File: config.mk
export PLATFORM = asap7
export DESIGN_NAME = pipe_stage_skid_flat
export DESIGN_NICKNAME = d
export VERILOG_FILES = /design/src/rtl/pipe_stage_skid_if.sv /design/src/rtl/pipe_stage_skid.sv /design/src/flat_wrapper.sv
export SDC_FILE = /design/constraint.sdc
export NUM_CORES = 1
export LEC_CHECK = 0
export ABC_AREA = 1
export BUFFER_PORTS_ARGS = -buffer_cell BUFx2_ASAP7_75t_R
export CORE_UTILIZATION = 53
export CORNER = TC
export DETAILED_ROUTE_END_ITERATION = 10
export PLACE_DENSITY = 0.89
export SLEW_MARGIN = 0
export SYNTH_ARGS = -nofsm -noshare
export SYNTH_HDL_FRONTEND = slang
export SYNTH_SLANG_ARGS = --single-unit
File: constraint.sdc
# times in ps, capacitances in fF
create_clock -name clk -period 240 [get_ports clk]
set_input_delay 36 -clock clk [delete_from_list [all_inputs] [get_ports clk]]
set_output_delay 36 -clock clk [all_outputs]
set_load 10 [all_outputs]
File: src/rtl/pipe_stage_skid_if.sv
// Handshake bundle between an upstream producer, the elastic stage and
// a downstream consumer. The stage uses the slave view; the driver of
// the stage (testbench or surrounding pipeline) uses the master view.
interface pipe_stage_skid_if #(
   parameter int DW = 64
);
   logic          hold_i;
   logic          flush_i;
   logic          in_valid_i;
   logic          in_ready_o;
   logic [DW-1:0] in_data_i;
   logic          out_valid_o;
   logic          out_ready_i;
   logic [DW-1:0] out_data_o;
   logic [1:0]    count_o;

   modport slave (
      input  hold_i, flush_i, in_valid_i, in_data_i, out_ready_i,
      output in_ready_o, out_valid_o, out_data_o, count_o
   );

   modport master (
      output hold_i, flush_i, in_valid_i, in_data_i, out_ready_i,
      input  in_ready_o, out_valid_o, out_data_o, count_o
   );
endinterface

File: src/rtl/pipe_stage_skid.sv
// Elastic pipeline stage: one output (main) register plus one skid
// register behind a valid/ready handshake. The upstream ready depends only
// on registered state and hold, so the stage breaks the ready path while
// still sustaining one transfer per cycle. Empty or flushed entries carry
// the BUBBLE value so downstream always sees a harmless payload.
module pipe_stage_skid #(
   parameter int            DW     = 64,
   parameter logic [DW-1:0] BUBBLE = {DW{1'b0}}
) (
   input logic              clk,
   input logic              rst,
   pipe_stage_skid_if.slave bus
);

   typedef enum logic [1:0] {
      EMPTY = 2'd0,
      ONE   = 2'd1,
      FULL  = 2'd2
   } state_t;

   state_t        state_p0, state_nxt;
   logic [DW-1:0] main_data_p0, main_data_nxt;
   logic [DW-1:0] skid_data_p0, skid_data_nxt;
   logic          push, pop;
   logic          in_ready, out_valid;

   // Handshake qualifiers: registered state gated only by hold.
   always_comb begin
      in_ready  = (state_p0 != FULL) && !bus.hold_i;
      out_valid = (state_p0 != EMPTY) && !bus.hold_i;
      push      = bus.in_valid_i && in_ready;
      pop       = out_valid && bus.out_ready_i;
   end

   assign bus.in_ready_o  = in_ready;
   assign bus.out_valid_o = out_valid;
   assign bus.out_data_o  = main_data_p0;
   assign bus.count_o     = 2'(state_p0);

   // Next-state and next-payload; flush beats handshake, hold blocks it.
   always_comb begin
      state_nxt     = state_p0;
      main_data_nxt = main_data_p0;
      skid_data_nxt = skid_data_p0;
      if (bus.flush_i) begin
         state_nxt     = EMPTY;
         main_data_nxt = BUBBLE;
         skid_data_nxt = BUBBLE;
      end else begin
         case (state_p0)
            EMPTY: begin
               if (push) begin
                  state_nxt     = ONE;
                  main_data_nxt = bus.in_data_i;
               end
            end
            ONE: begin
               if (push && pop) begin
                  main_data_nxt = bus.in_data_i;
               end else if (push) begin
                  state_nxt     = FULL;
                  skid_data_nxt = bus.in_data_i;
               end else if (pop) begin
                  state_nxt     = EMPTY;
                  main_data_nxt = BUBBLE;
               end
            end
            FULL: begin
               // The skid entry is older than anything upstream, so it
               // moves forward and no new input is taken this cycle.
               if (pop) begin
                  state_nxt     = ONE;
                  main_data_nxt = skid_data_p0;
                  skid_data_nxt = BUBBLE;
               end
            end
            default: begin
               state_nxt     = EMPTY;
               main_data_nxt = BUBBLE;
               skid_data_nxt = BUBBLE;
            end
         endcase
      end
   end

   // State and payload registers; reset returns both entries to BUBBLE.
   always_ff @(posedge clk) begin
      if (rst) begin
         state_p0     <= EMPTY;
         main_data_p0 <= BUBBLE;
         skid_data_p0 <= BUBBLE;
      end else begin
         state_p0     <= state_nxt;
         main_data_p0 <= main_data_nxt;
         skid_data_p0 <= skid_data_nxt;
      end
   end

endmodule
File: src/flat_wrapper.sv
// flat-port wrapper written by rule: the top's interface ports become plain ports
module pipe_stage_skid_flat 
#(
   parameter int            DW     = 64,
   parameter logic [DW-1:0] BUBBLE = {DW{1'b0}}
)
  (clk, rst, bus_hold_i, bus_flush_i, bus_in_valid_i, bus_in_data_i, bus_out_ready_i, bus_in_ready_o, bus_out_valid_o, bus_out_data_o, bus_count_o);
  pipe_stage_skid_if #(.DW(DW)) bus_i ();
  input logic clk;
  input logic rst;
  input wire logic [$bits(bus_i.hold_i)-1:0] bus_hold_i;
  input wire logic [$bits(bus_i.flush_i)-1:0] bus_flush_i;
  input wire logic [$bits(bus_i.in_valid_i)-1:0] bus_in_valid_i;
  input wire logic [$bits(bus_i.in_data_i)-1:0] bus_in_data_i;
  input wire logic [$bits(bus_i.out_ready_i)-1:0] bus_out_ready_i;
  output wire logic [$bits(bus_i.in_ready_o)-1:0] bus_in_ready_o;
  output wire logic [$bits(bus_i.out_valid_o)-1:0] bus_out_valid_o;
  output wire logic [$bits(bus_i.out_data_o)-1:0] bus_out_data_o;
  output wire logic [$bits(bus_i.count_o)-1:0] bus_count_o;
  assign bus_i.hold_i = bus_hold_i;
  assign bus_i.flush_i = bus_flush_i;
  assign bus_i.in_valid_i = bus_in_valid_i;
  assign bus_i.in_data_i = bus_in_data_i;
  assign bus_i.out_ready_i = bus_out_ready_i;
  assign bus_in_ready_o = bus_i.in_ready_o;
  assign bus_out_valid_o = bus_i.out_valid_o;
  assign bus_out_data_o = bus_i.out_data_o;
  assign bus_count_o = bus_i.count_o;
  pipe_stage_skid #(.DW(DW), .BUBBLE(BUBBLE)) u_core (.clk(clk), .rst(rst), .bus(bus_i));
endmodule
---- Word-level counts from Yosys, hierarchy flattened ----
Cells that the tools add are included.
cells by class
  reductions and logical operators ........ 12
  mux-type cells .......................... 14
  bitwise operators ....................... 1
  equal/unequal tests ..................... 10
operator list
  kind                  count
  $mux W64              6
  $pmux W64 S3          2
  $reduce_and A4 Y1     3
  $mux W2               5
  $ne A2 B1 Y1 const B  3
  $ne A3 B1 Y1 const B  2
  $pmux W2 S3           1
  $logic_and A1 B1 Y1   5
  $ne A2 B2 Y1 const B  2
  $ne A3 B3 Y1 const B  1
  $eq A2 B1 Y1 const B  1
  $eq A2 B2 Y1 const B  1
  $logic_not A2 Y1      1
  $reduce_bool A2 Y1    1
  $reduce_or A2 Y1      1
  $logic_not A1 Y1      1
  $not A1 Y1            1
storage, ports and cells
  flip-flop bits (word level) ............. 130
  word-level logic and storage cells ...... 40
  output and inout bits ................... 68
  input bits .............................. 70

---- Depth between registers and ports, before layout ----
Gate-level depths: netlist of the first run.
  depth in word-level cells ............... 7
  mapped depth ............................ 10
  depth with buffers taken out ............ 8

---- Least setup slack after synthesis of the first run ----
OpenSTA, ideal clock, no wires.
  kind .................................... register -> register
  from .................................... reg u_core.state_p0[0], in the netlist u_core.bus.count_o[0]
  to ...................................... reg u_core.skid_data_p0[0]
  stages on the path, launching flop included .. 8
  setup slack ............................. -63.1 ps
  path buffers ............................ 2
  required time ........................... 218.5 ps
  data arrival time ....................... 281.6 ps
  period minus slack after synthesis ...... 303.1 ps
  setup time .............................. 21.5 ps
  cell sequence ........................... DFFHQNx1 AOI21x1 AOI21x1 AOI21x1 BUFx6f BUFx12f NAND3x1 AOI21x1
on the way
  cells in the longest elaborated chain, start to end .. 6
  elaborated cells on any way between the ends .. 16
  those cells by class .................... eq/ne (6); mux (1); bitwise (1); reduce/logical (8)
ends and longest elaborated chain
  what                                    line                   RTL
  start, declared                         pipe_stage_skid.sv:21  state_t state_p0, state_nxt;
  start signal, assigned                  pipe_stage_skid.sv:93  state_p0 <= state_nxt;
  $reduce_bool A2 Y1 (*)                  pipe_stage_skid.sv:30  out_valid = (state_p0 != EMPTY) && !bus.hold_i;
  $logic_and A1 B1 Y1 (*)                 pipe_stage_skid.sv:30
  named net bus_out_valid_o               flat_wrapper.sv:17     output wire logic [$bits(bus_i.out_valid_o)-1:0] bus_out_valid_o;
  $logic_and A1 B1 Y1 (*)                 pipe_stage_skid.sv:32  pop = out_valid && bus.out_ready_i;
  $logic_and A1 B1 Y1                     pipe_stage_skid.sv:58  if (push && pop) begin
  $ne A2 B2 Y1 (no source line)           n/a
  $reduce_and A4 Y1 (no source line) (*)  n/a
  end signal, assigned                    pipe_stage_skid.sv:95  skid_data_p0 <= skid_data_nxt;
  end, declared                           pipe_stage_skid.sv:23  logic [DW-1:0] skid_data_p0, skid_data_nxt;
Mark *: on every way through the listed nets, which the timed path passes. The rest lies on a longest branch.
A chain may end at the register's enable or synchronous reset.

---- Worst setup path after layout of the first run ----
  from .................................... reg u_core.state_p0[1], in the netlist u_core.bus.count_o[1]
  to ...................................... reg u_core.skid_data_p0[19]
on the way
  cells in the longest elaborated chain, start to end .. 6
  elaborated cells on any way between the ends .. 16
  those cells by class .................... eq/ne (6); mux (1); bitwise (1); reduce/logical (8)
ends and longest elaborated chain
  what                                                       line
  $ne A2 B2 Y1 / $reduce_bool A2 Y1 (equally long branches)  pipe_stage_skid.sv:29, pipe_stage_skid.sv:30
  $logic_and A1 B1 Y1, on equally long branches              pipe_stage_skid.sv:29, pipe_stage_skid.sv:30
  $logic_and A1 B1 Y1, on equally long branches              pipe_stage_skid.sv:31, pipe_stage_skid.sv:32
  $logic_and A1 B1 Y1                                        pipe_stage_skid.sv:58
  $ne A2 B2 Y1 (no source line)                              n/a
  $reduce_and A4 Y1 (no source line)                         n/a
Several ways; a longest one is shown, not always the timed one.

==> results of run 1 <==
area by class of cell:
class / count / area (µm²)
well taps: 112 / 3.27
fillers: 825 / 59.5
clock inverters: 12 / 1.34
inverters: 202 / 8.98
multi-input cells: 603 / 77.1
clock buffers: 20 / 4.21
flip-flops and latches: 130 / 37.9
repair buffers: 365 / 40.4
flip-flops by register name, summed over array words and instances (netlist names):
name	cells
u_core.bus.count_o	2
u_core.skid_data_p0	64
u_core.bus.out_data_o	64
metal layers:
metal,up-vias,wire (µm)
M1,3872,-
M2,5634,1060
M3,813,1810
M4,146,402
M5,2,150
M6,0,0
M7,-,0
worst min-delay path: stages:
cell,delay (ps)
BUFx2,18
AOI22x1,12
OAI21x1,10
NOR2x1,12
NOR2x1,11
cells by family (layout without fill, tap and decap cells):
group,count (synthesis),in the layout,share of synthesized area
AO/OA/AOI/OAI,329,329,0.318
flip-flops,130,130,0.299
buffers and inverters,291,599,0.152
AND/OR/NAND/NOR,274,274,0.231
cells in the final DEF (no fill, tap or decap), drive strengths merged:
master   netlist  routed
AOI21         70      70
DFFHQN       130     130
CKINVDC        0       1
AND3          65      65
OAI21        194     194
NOR2         136     136
INV          202     213
OA211          1       1
NAND3         66      66
AND4           1       1
AND2           1       1
NOR3           1       1
NAND2          4       4
BUF           89     385
AOI22         64      64
worst min path at each step:
stage / startpoint / endpoint / slack (ps) / cells after the start
floorplan: bus_in_data_i[0] / u_core.bus.out_data_o[0]$_SDFFE_PP0P_ / 63 / 4
global placement: u_core.skid_data_p0[25]$_SDFFE_PP0P_ / u_core.skid_data_p0[25]$_SDFFE_PP0P_ / 65 / 3
detailed placement: u_core.skid_data_p0[38]$_SDFFE_PP0P_ / u_core.skid_data_p0[38]$_SDFFE_PP0P_ / 65 / 3
CTS: bus_in_data_i[3] / u_core.bus.out_data_o[3]$_SDFFE_PP0P_ / 0.06 / 5
global route: bus_in_data_i[30] / u_core.bus.out_data_o[30]$_SDFFE_PP0P_ / -0.6 / 5
finish: bus_in_data_i[30] / u_core.bus.out_data_o[30]$_SDFFE_PP0P_ / 2 / 5
stage by stage:
step | setup TNS, ps | area (µm²) | hold WS, ps
after CTS | -4464 | 163 | 0.0607
after detailed placement | -4754 | 144 | 65.2
after global routing | -7184 | 173 | -0.552
after global placement | -3992 | 144 | 64.6
final | -6284 | 173 | 2.27
after floorplan | -7638 | 127 | 63.1
Yosys cell counts (all sizes together):
master / instances / area share
INV: 202 / 0.071
NAND2: 4 / 0.0037
OA211: 1 / 0.00092
NOR3: 1 / 0.0023
AND4: 1 / 0.00081
DFFHQN: 130 / 0.30
AOI21: 70 / 0.064
NOR2: 136 / 0.095
OAI21: 194 / 0.18
AND3: 65 / 0.045
BUF: 89 / 0.082
NAND3: 66 / 0.084
AND2: 1 / 0.00069
AOI22: 64 / 0.074
power groups by stage:
stage | clock (µW) | combinational (µW) | sequential, µW
detailed placement | 0 | 321 | 689
global route | 723 | 397 | 667
floorplan | 0 | 237 | 688
global placement | 0 | 318 | 688
finish | 703 | 384 | 667
CTS | 696 | 355 | 668
repair_timing:
item                                   CTS  global route
gates cloned                            17            10
resized for setup                       92           100
endpoints found under the hold margin   58             3
setup endpoints to repair              133           133
setup buffers                           15            10
hold buffers                            58             3
pin swaps                               21            43
==> flow_metrics.py, run 1 <==
metrics = {
    "floorplanning": {
        "die_w_um": 17.5,
        "die_h_um": 17.5,
        "core_um2": 233,
        "io_pins": 138,
        "die-area_um2": 305,
        "start_util": 0.544,
        "rows": 56,
    },
    "synthesis": {
        "synth.avg_cell_area_um2": 0.124,
        "ys_ff_latch": 130,
        "synthCells": 1024,
        "synth_warnings": 1,
        "yosys.cell_types.count": 23,
        "ys_seq_area_frac": 0.299,
        "syn_area_um2": 127,
        "syn_nets": 1094,
    },
    "place": {
        "dp.cells": 1302,
        "dp_slack_ps": -42.8,
        "io_buffers": 137,
        "hpwl_um": 1910,
        "gp_congestion": 0.535,
    },
    "finish": {
        "instances_no_fill": 1444,
        "n_antenna_cell": 0,
        "final_layout_size_suffix_gt1_frac": 0.363,
        "final_nets": 1389,
        "syn2layout_area_growth_pct": 36.8,
        "final_core_util": 0.744,
    },
    "worst_setup_path": {
        "arrival_ps": 379,
        "cp.buffers_inverters": 4,
        "reg2reg_to": "u_core.skid_data_p0[19]$_SDFFE_PP0P_",
        "worstPathRequired_ps": 310,
        "crit_start": "u_core.bus.count_o[1]$_SDFFE_PP0P_",
        "critPathKind": "reg -> reg",
        "cp_max_fo": 34,
        "crit_family": "buffers and inverters",
        "r2r.worst_path.cells": 9,
        "endpoint_kind": "register",
        "rrSetupSlack_ps": -69,
        "critPathCapture": "u_core.skid_data_p0[19]$_SDFFE_PP0P_",
        "rr_startpoint": "u_core.bus.count_o[1]$_SDFFE_PP0P_",
        "startpoint_type": "register",
        "slowest_stage": "DFFHQNx2",
        "cp.depth": 9,
        "critPathMaxStageDelay_ps": 63,
        "crit_path_cell_trace": "BUFx3, NOR2x2, BUFx6f, NOR3x2, BUFx6f, AOI21x1, BUFx12, OAI21x1, AOI21x1",
    },
    "clocking": {
        "clk_latency_ps": 85,
        "cts-htree-levels": 4,
        "clock_path_buffers": 2,
        "cts.reportedPaths.clkPinSlew_ps": 16,
        "cts_root_buf": "BUFx4",
        "cts_buffers": 17,
        "clock_sinks": 130,
        "cts_tree": "done",
    },
    "grt": {
        "m3_usage": 0.261,
        "grt-busiest-layer": "M3",
        "m4_usage": 0.0294,
        "grt-ovfl-total": 0,
        "grt_first_pass_wirelength_um": 4740,
        "use_m2": 0.258,
        "grt_max_degree": 35,
        "first_global_vias": 9617,
        "track_usage": 0.121,
    },
    "drt": {
        "num_vias": 10500,
        "ant_nets": 0,
        "dr.pass1.iters": 4,
        "viasPerCell": 7.25,
        "drc": 0,
        "wirelength_um": 3430,
        "first_iter_violations": 163,
        "post_drt_wl_per_cell_um": 2.37,
    },
    "power_and_ir_drop": {
        "fin_total_pwr_uw": 1750,
        "switching_power_uw": 550,
        "clkPwrFrac": 0.401,
        "p_int_uw": 1200,
        "vdd_drop_max_mv": 4.38,
        "p_per_area_nw_per_um2": 10100,
        "p_comb_frac": 0.219,
        "leakage_uw": 0.182,
        "seq_power_share": 0.380,
        "power_switching_share": 0.313,
    },
    "timing": {
        "rsz0062_at_grt": "yes",
        "maxSlewHeadroom": 0.617,
        "fmax_ghz": 3.23,
        "final_hold_viol_count": 0,
        "fin_crit_ps": 309,
        "tightest_slew_ps": 122,
        "drv_slew": 0,
        "fin_skew_ps": 4.85,
        "layout_setup_ws_ps": -69.2,
        "final.period_utilization": 1.29,
        "setup_viol": 133,
    },
    "min_path": {
        "hp-class": "in -> reg",
    },
    "outcome": {
        "violations": "negative setup slack",
        "outcome": "finished with violations",
    },
    "job": {
        "max_cap_viol_count": 0,
    },
}
Power figures use the tool's default switching activity.
==> run 2, diff against run 1 <==
--- a/config.mk
+++ b/config.mk
@@ -9,8 +9,10 @@
 export BUFFER_PORTS_ARGS = -buffer_cell BUFx2_ASAP7_75t_R
 export CORE_UTILIZATION = 53
 export CORNER = TC
+export CTS_CLUSTER_DIAMETER = 8
 export DETAILED_ROUTE_END_ITERATION = 10
 export PLACE_DENSITY = 0.89
+export REMOVE_ABC_BUFFERS = 1
 export SLEW_MARGIN = 0
 export SYNTH_ARGS = -nofsm -noshare
 export SYNTH_HDL_FRONTEND = slang
==> run 2 against run 1 <==
The flow still finishes with violations (negative setup slack). Cell count down 1.4%. Design area shrank 6.2%. Sequential power hardly changed. Total power increased by 1.2%. Core utilization is 4.6 points lower. Clock-buffer cell count rose by 8. Worst hold slack better by 5.5 ps. Critical path type unchanged. Critical endpoint is now u_core.skid_data_p0[47]$_SDFFE_PP0P_. Largest cell class unchanged.
==> flow_metrics.py, run 2 (same netlist as run 1, synthesis figures left out) <==
metrics = {
    "drt": {
        "dr_wl_m3_um": 1490,
        "num_vias": 9905,
        "dr.pass1.iters": 4,
        "viasPerCell": 6.96,
        "drt-m2-wl_um": 1000,
        "first_iter_violations": 135,
        "wirelength_um": 2890,
        "drc": 0,
        "dr_wl_m4_um": 331,
        "post_drt_wl_per_cell_um": 2.03,
        "ant_nets": 0,
    },
    "place": {
        "hpwl_um": 1830,
        "dp.cells": 1299,
        "dp_slack_ps": -38.8,
        "io_buffers": 137,
        "gp_congestion": 0.566,
    },
    "floorplanning": {
        "rows": 56,
        "core_um2": 233,
        "die-area_um2": 305,
        "start_util": 0.544,
        "die_h_um": 17.5,
        "io_pins": 138,
        "die_w_um": 17.5,
    },
    "grt": {
        "grt_max_degree": 45,
        "track_usage": 0.107,
        "grt_first_pass_wirelength_um": 4290,
        "grt-ovfl-total": 0,
        "first_global_vias": 9220,
    },
    "worst_setup_path": {
        "r2r.worst_path.cells": 8,
        "arrival_ps": 373,
        "startpoint_type": "register",
        "critPathKind": "reg -> reg",
        "cp_max_fo": 29,
        "worstPathRequired_ps": 305,
        "endpoint_kind": "register",
    },
    "timing": {
        "finalHoldWorstSlack_ps": 7.80,
        "layout_setup_ws_ps": -67.9,
        "tightest_slew_ps": 141,
        "final_hold_viol_count": 0,
        "maxSlewHeadroom": 0.559,
        "fmax_ghz": 3.25,
        "fin_skew_ps": 7.38,
        "drv_slew": 0,
        "final.period_utilization": 1.28,
        "tns_ps": -7063,
        "fin_crit_ps": 308,
        "setup_viol": 134,
        "rsz0062_at_grt": "yes",
    },
    "power_and_ir_drop": {
        "power_switching_share": 0.283,
        "clkPwrFrac": 0.416,
        "vdd_drop_max_mv": 4.77,
        "leakage_uw": 0.161,
        "seq_power_share": 0.376,
        "fin_total_pwr_uw": 1780,
        "switching_power_uw": 502,
        "p_int_uw": 1270,
        "p_per_area_nw_per_um2": 10900,
        "p_comb_frac": 0.208,
    },
    "outcome": {
        "violations": "negative setup slack",
        "outcome": "finished with violations",
    },
    "finish": {
        "layout_commonest_cell": "BUFx2",
        "final_nets": 1369,
        "final_cell_mix": "BUFx2, INVx1, OAI21x1",
        "instances_no_fill": 1424,
        "final_layout_size_suffix_gt1_frac": 0.324,
        "n_antenna_cell": 0,
        "syn2layout_area_growth_pct": 28.3,
    },
    "clocking": {
        "clock_path_buffers": 2,
        "clock_sinks": 130,
        "cts-htree-levels": 4,
        "cts_root_buf": "BUFx4",
        "cts.reportedPaths.clkPinSlew_ps": 17,
        "clk_latency_ps": 86,
        "cts_buffers": 17,
        "cts_tree": "done",
    },
    "min_path": {
        "hp-class": "in -> reg",
        "whs_path_depth": 5,
    },
    "job": {
        "max_cap_viol_count": 0,
    },
}
[run 2: cell types whose count changed in the layout (fill, tap and decap cells not counted), moves of 2 or more]
cell	change
NAND3x1	+36
NAND3x2	-36
BUFx12f	-25
BUFx3	+7
BUFx6f	-7
BUFx2	+5
INVx5	-4
BUFx10	+3
INVx2	+2
INVx3	-2
NOR2x1	+2
NOR2x2	-2
[run 2: metal layers]
metal | global-route usage | share of wire
M2 | 0.238 | 0.35
M3 | 0.223 | 0.52
M4 | 0.0334 | 0.11
M5 | 0.0233 | 0.022
M6 | 0 | 0
M7 | 0 | 0
[run 2: final timing paths]
kind,slack [ps],end,start
setup / recovery,-68,u_core.skid_data_p0[47]$_SDFFE_PP0P_,u_core.bus.count_o[1]$_SDFFE_PP0P_
hold / removal,8,u_core.bus.count_o[0]$_SDFFE_PP0P_,bus_out_ready_i
setup reg to reg,-68,u_core.skid_data_p0[47]$_SDFFE_PP0P_,u_core.bus.count_o[1]$_SDFFE_PP0P_
hold reg to reg,66,u_core.skid_data_p0[46]$_SDFFE_PP0P_,u_core.skid_data_p0[46]$_SDFFE_PP0P_
[run 2: power groups by stage]
stage	clock [µW]	combinational, µW	sequential, µW
2_1_floorplan	0	228	688
3_3_place_gp	0	308	688
3_5_place_dp	0	310	688
4_1_cts	737	332	669
5_1_grt	760	383	668
6_report	738	369	668
[run 2: what timing repair did]
| item | CTS | global route |
|---|---|---|
| hold buffers | 62 | 2 |
| setup buffers | 5 | 11 |
| resized for setup | 23 | 61 |
| endpoints found under the hold margin | 62 | 2 |
| gates cloned | 2 | 11 |
| setup endpoints to repair | 133 | 134 |
| pin swaps | 1 | 13 |
[run 2: layout make-up]
type,instances,area (µm²)
Inverter,202,8.98
Clock inverter,4,0.321
Timing Repair Buffer,344,34.3
Tap cell,112,3.27
Clock buffer,28,5.42
Sequential cell,130,37.9
Fill cell,931,70.2
Timing Repair inverter,1,0.0583
Multi-Input combinational cell,603,72.2
[run 2: through the flow]
| step | util | area, µm² |
|---|---|---|
| 5_1_grt | 0.698 | 162 |
| 4_1_cts | 0.667 | 155 |
| 2_1_floorplan | - | 116 |
| 3_5_place_dp | 0.615 | 143 |
| 3_3_place_gp | 0.615 | 143 |
| 6_report | 0.698 | 162 |
[run 2: critical path, stage by stage, from the launching register on]
cell	delay [ps]
DFFHQNx2	61
BUFx3	27
AOI21x1	22
BUFx3	29
AOI21x1	19
AOI21x1	31
BUFx12	43
NAND3x1	20
AOI21x1	15
==> run 3, diff against run 2 <==
--- a/config.mk
+++ b/config.mk
@@ -17,3 +17,4 @@
 export SYNTH_ARGS = -nofsm -noshare
 export SYNTH_HDL_FRONTEND = slang
 export SYNTH_SLANG_ARGS = --single-unit
+export TNS_END_PERCENT = 30
==> run 3 against run 2 <==
The run still ends with negative setup slack unresolved. Sequential cell count is the same. Worst hold slack gained 1.4 ps. Core utilization shrank 1.6 points. Maximum frequency shrank 2.9%. Sequential share of layout area grew 0.56 points. Non-clock buffer count shrank 10. Sequential power is essentially flat. Clock power is essentially flat. First-iteration DRC count grew 17%. Largest cell class unchanged.
==> flow_metrics.py, run 3 (same netlist as run 1, synthesis figures left out) <==
metrics = {
    "timing": {
        "final_hold_viol_count": 0,
        "maxSlewHeadroom": 0.534,
        "fin_crit_ps": 317,
        "setup_viol": 133,
        "fin_skew_ps": 5.38,
        "tightest_slew_ps": 149,
        "fmax_ghz": 3.15,
        "drv_slew": 0,
        "rsz0062_at_grt": "yes",
        "layout_setup_ws_ps": -77.2,
        "final.period_utilization": 1.32,
    },
    "place": {
        "hpwl_um": 1830,
        "gp_congestion": 0.566,
        "io_buffers": 137,
        "placed_area_um2": 143,
        "dp.cells": 1299,
    },
    "finish": {
        "final_cell_mix": "BUFx2, INVx1, OAI21x1",
        "n_antenna_cell": 0,
        "final_nets": 1358,
        "final_core_util": 0.682,
        "syn2layout_area_growth_pct": 25.3,
        "final_area_um2": 159,
        "final_layout_size_suffix_gt1_frac": 0.301,
        "layout_commonest_cell": "BUFx2",
        "instances_no_fill": 1413,
    },
    "outcome": {
        "violations": "negative setup slack",
        "outcome": "finished with violations",
    },
    "floorplanning": {
        "io_pins": 138,
        "rows": 56,
        "core_um2": 233,
        "start_util": 0.544,
        "die_h_um": 17.5,
        "die_w_um": 17.5,
        "die-area_um2": 305,
    },
    "worst_setup_path": {
        "critPathKind": "reg -> reg",
        "worstPathRequired_ps": 313,
        "endpoint_kind": "register",
        "crit_start": "u_core.bus.count_o[1]$_SDFFE_PP0P_",
        "startpoint_type": "register",
        "arrival_ps": 391,
        "rr_startpoint": "u_core.bus.count_o[1]$_SDFFE_PP0P_",
        "cp_max_fo": 35,
    },
    "clocking": {
        "cts-htree-levels": 4,
        "clk_latency_ps": 84,
        "cts_tree": "done",
        "clock_sinks": 130,
        "clock_path_buffers": 2,
        "cts_root_buf": "BUFx4",
        "cts.reportedPaths.clkPinSlew_ps": 16,
        "cts_buffers": 17,
    },
    "drt": {
        "first_iter_violations": 158,
        "dr.pass1.iters": 4,
        "drc": 0,
        "ant_nets": 0,
        "post_drt_wl_per_cell_um": 1.92,
        "wirelength_um": 2710,
        "num_vias": 9680,
        "viasPerCell": 6.85,
    },
    "grt": {
        "m3_usage": 0.223,
        "grt-ovfl-total": 0,
        "use_m2": 0.238,
        "m4_usage": 0.0334,
        "grt-busiest-layer": "M2",
        "first_global_vias": 9219,
        "grt_first_pass_wirelength_um": 4290,
        "track_usage": 0.107,
        "grt_max_degree": 45,
    },
    "min_path": {
        "min_from": "bus_out_ready_i",
        "hp-class": "in -> reg",
    },
    "power_and_ir_drop": {
        "leakage_uw": 0.154,
        "vdd_drop_max_mv": 4.72,
        "p_per_area_nw_per_um2": 11100,
    },
    "job": {
        "max_cap_viol_count": 0,
    },
}
-- run 3: layout make-up --
type / instances / area, µm²
clock buffers: 28 / 5.42
clock inverters: 4 / 0.321
fillers: 974 / 74.0
inverters: 202 / 8.98
multi-input cells: 603 / 70.5
flip-flops and latches: 130 / 37.9
well taps: 112 / 3.27
repair buffers: 334 / 32.3
-- run 3: metrics by stage --
stage                     setup WS, ps  hold slack, ps  TNS [ps]  power [µW]
after floorplan                   -732            63.6    -89868         916
after global placement           -32.5            64.7     -3633         996
after detailed placement         -38.8            65.8     -4149         999
after CTS                        -47.3           0.524     -5391        1740
after global routing             -74.4            7.58     -7652        1790
final                            -77.2            9.18     -6724        1760
-- run 3: worst max-delay path: stages, from the launching register on --
cell	delay [ps]
DFFHQNx2	60
BUFx3	27
BUFx3	21
INVx2	11
NAND2x1	16
AOI21x1	27
AOI21x1	22
BUFx12	36
NAND3x1	37
AOI21x1	13
-- run 3: layer usage --
metal | vias to the layer above | wire length, µm
M5 | 0 | 64
M3 | 613 | 1380
M7 | - | 0
M6 | 0 | 0
M4 | 82 | 308
M1 | 3843 | -
M2 | 5142 | 954
-- run 3: what timing repair did --
action,CTS,global route
endpoints found under the hold margin,62,2
setup buffers,5,6
resized for setup,23,23
hold buffers,62,2
pin swaps,1,5
gates cloned,2,5
endpoints found under the setup margin,133,134
-- run 3: worst paths after layout --
kind                                          end  slack, ps  cells past startpoint
max          u_core.skid_data_p0[12]$_SDFFE_PP0P_        -77                      9
min            u_core.bus.count_o[0]$_SDFFE_PP0P_          9                      5
max reg2reg  u_core.skid_data_p0[12]$_SDFFE_PP0P_        -77                      9
min reg2reg  u_core.skid_data_p0[46]$_SDFFE_PP0P_         66                      3
-- run 3: report_power, final --
part | internal [µW] | leakage, µW | switching [µW] | total, µW
Clock | 468 | 0.00836 | 268 | 736
Combinational | 134 | 0.117 | 218 | 352
Sequential | 664 | 0.0287 | 4.06 | 668
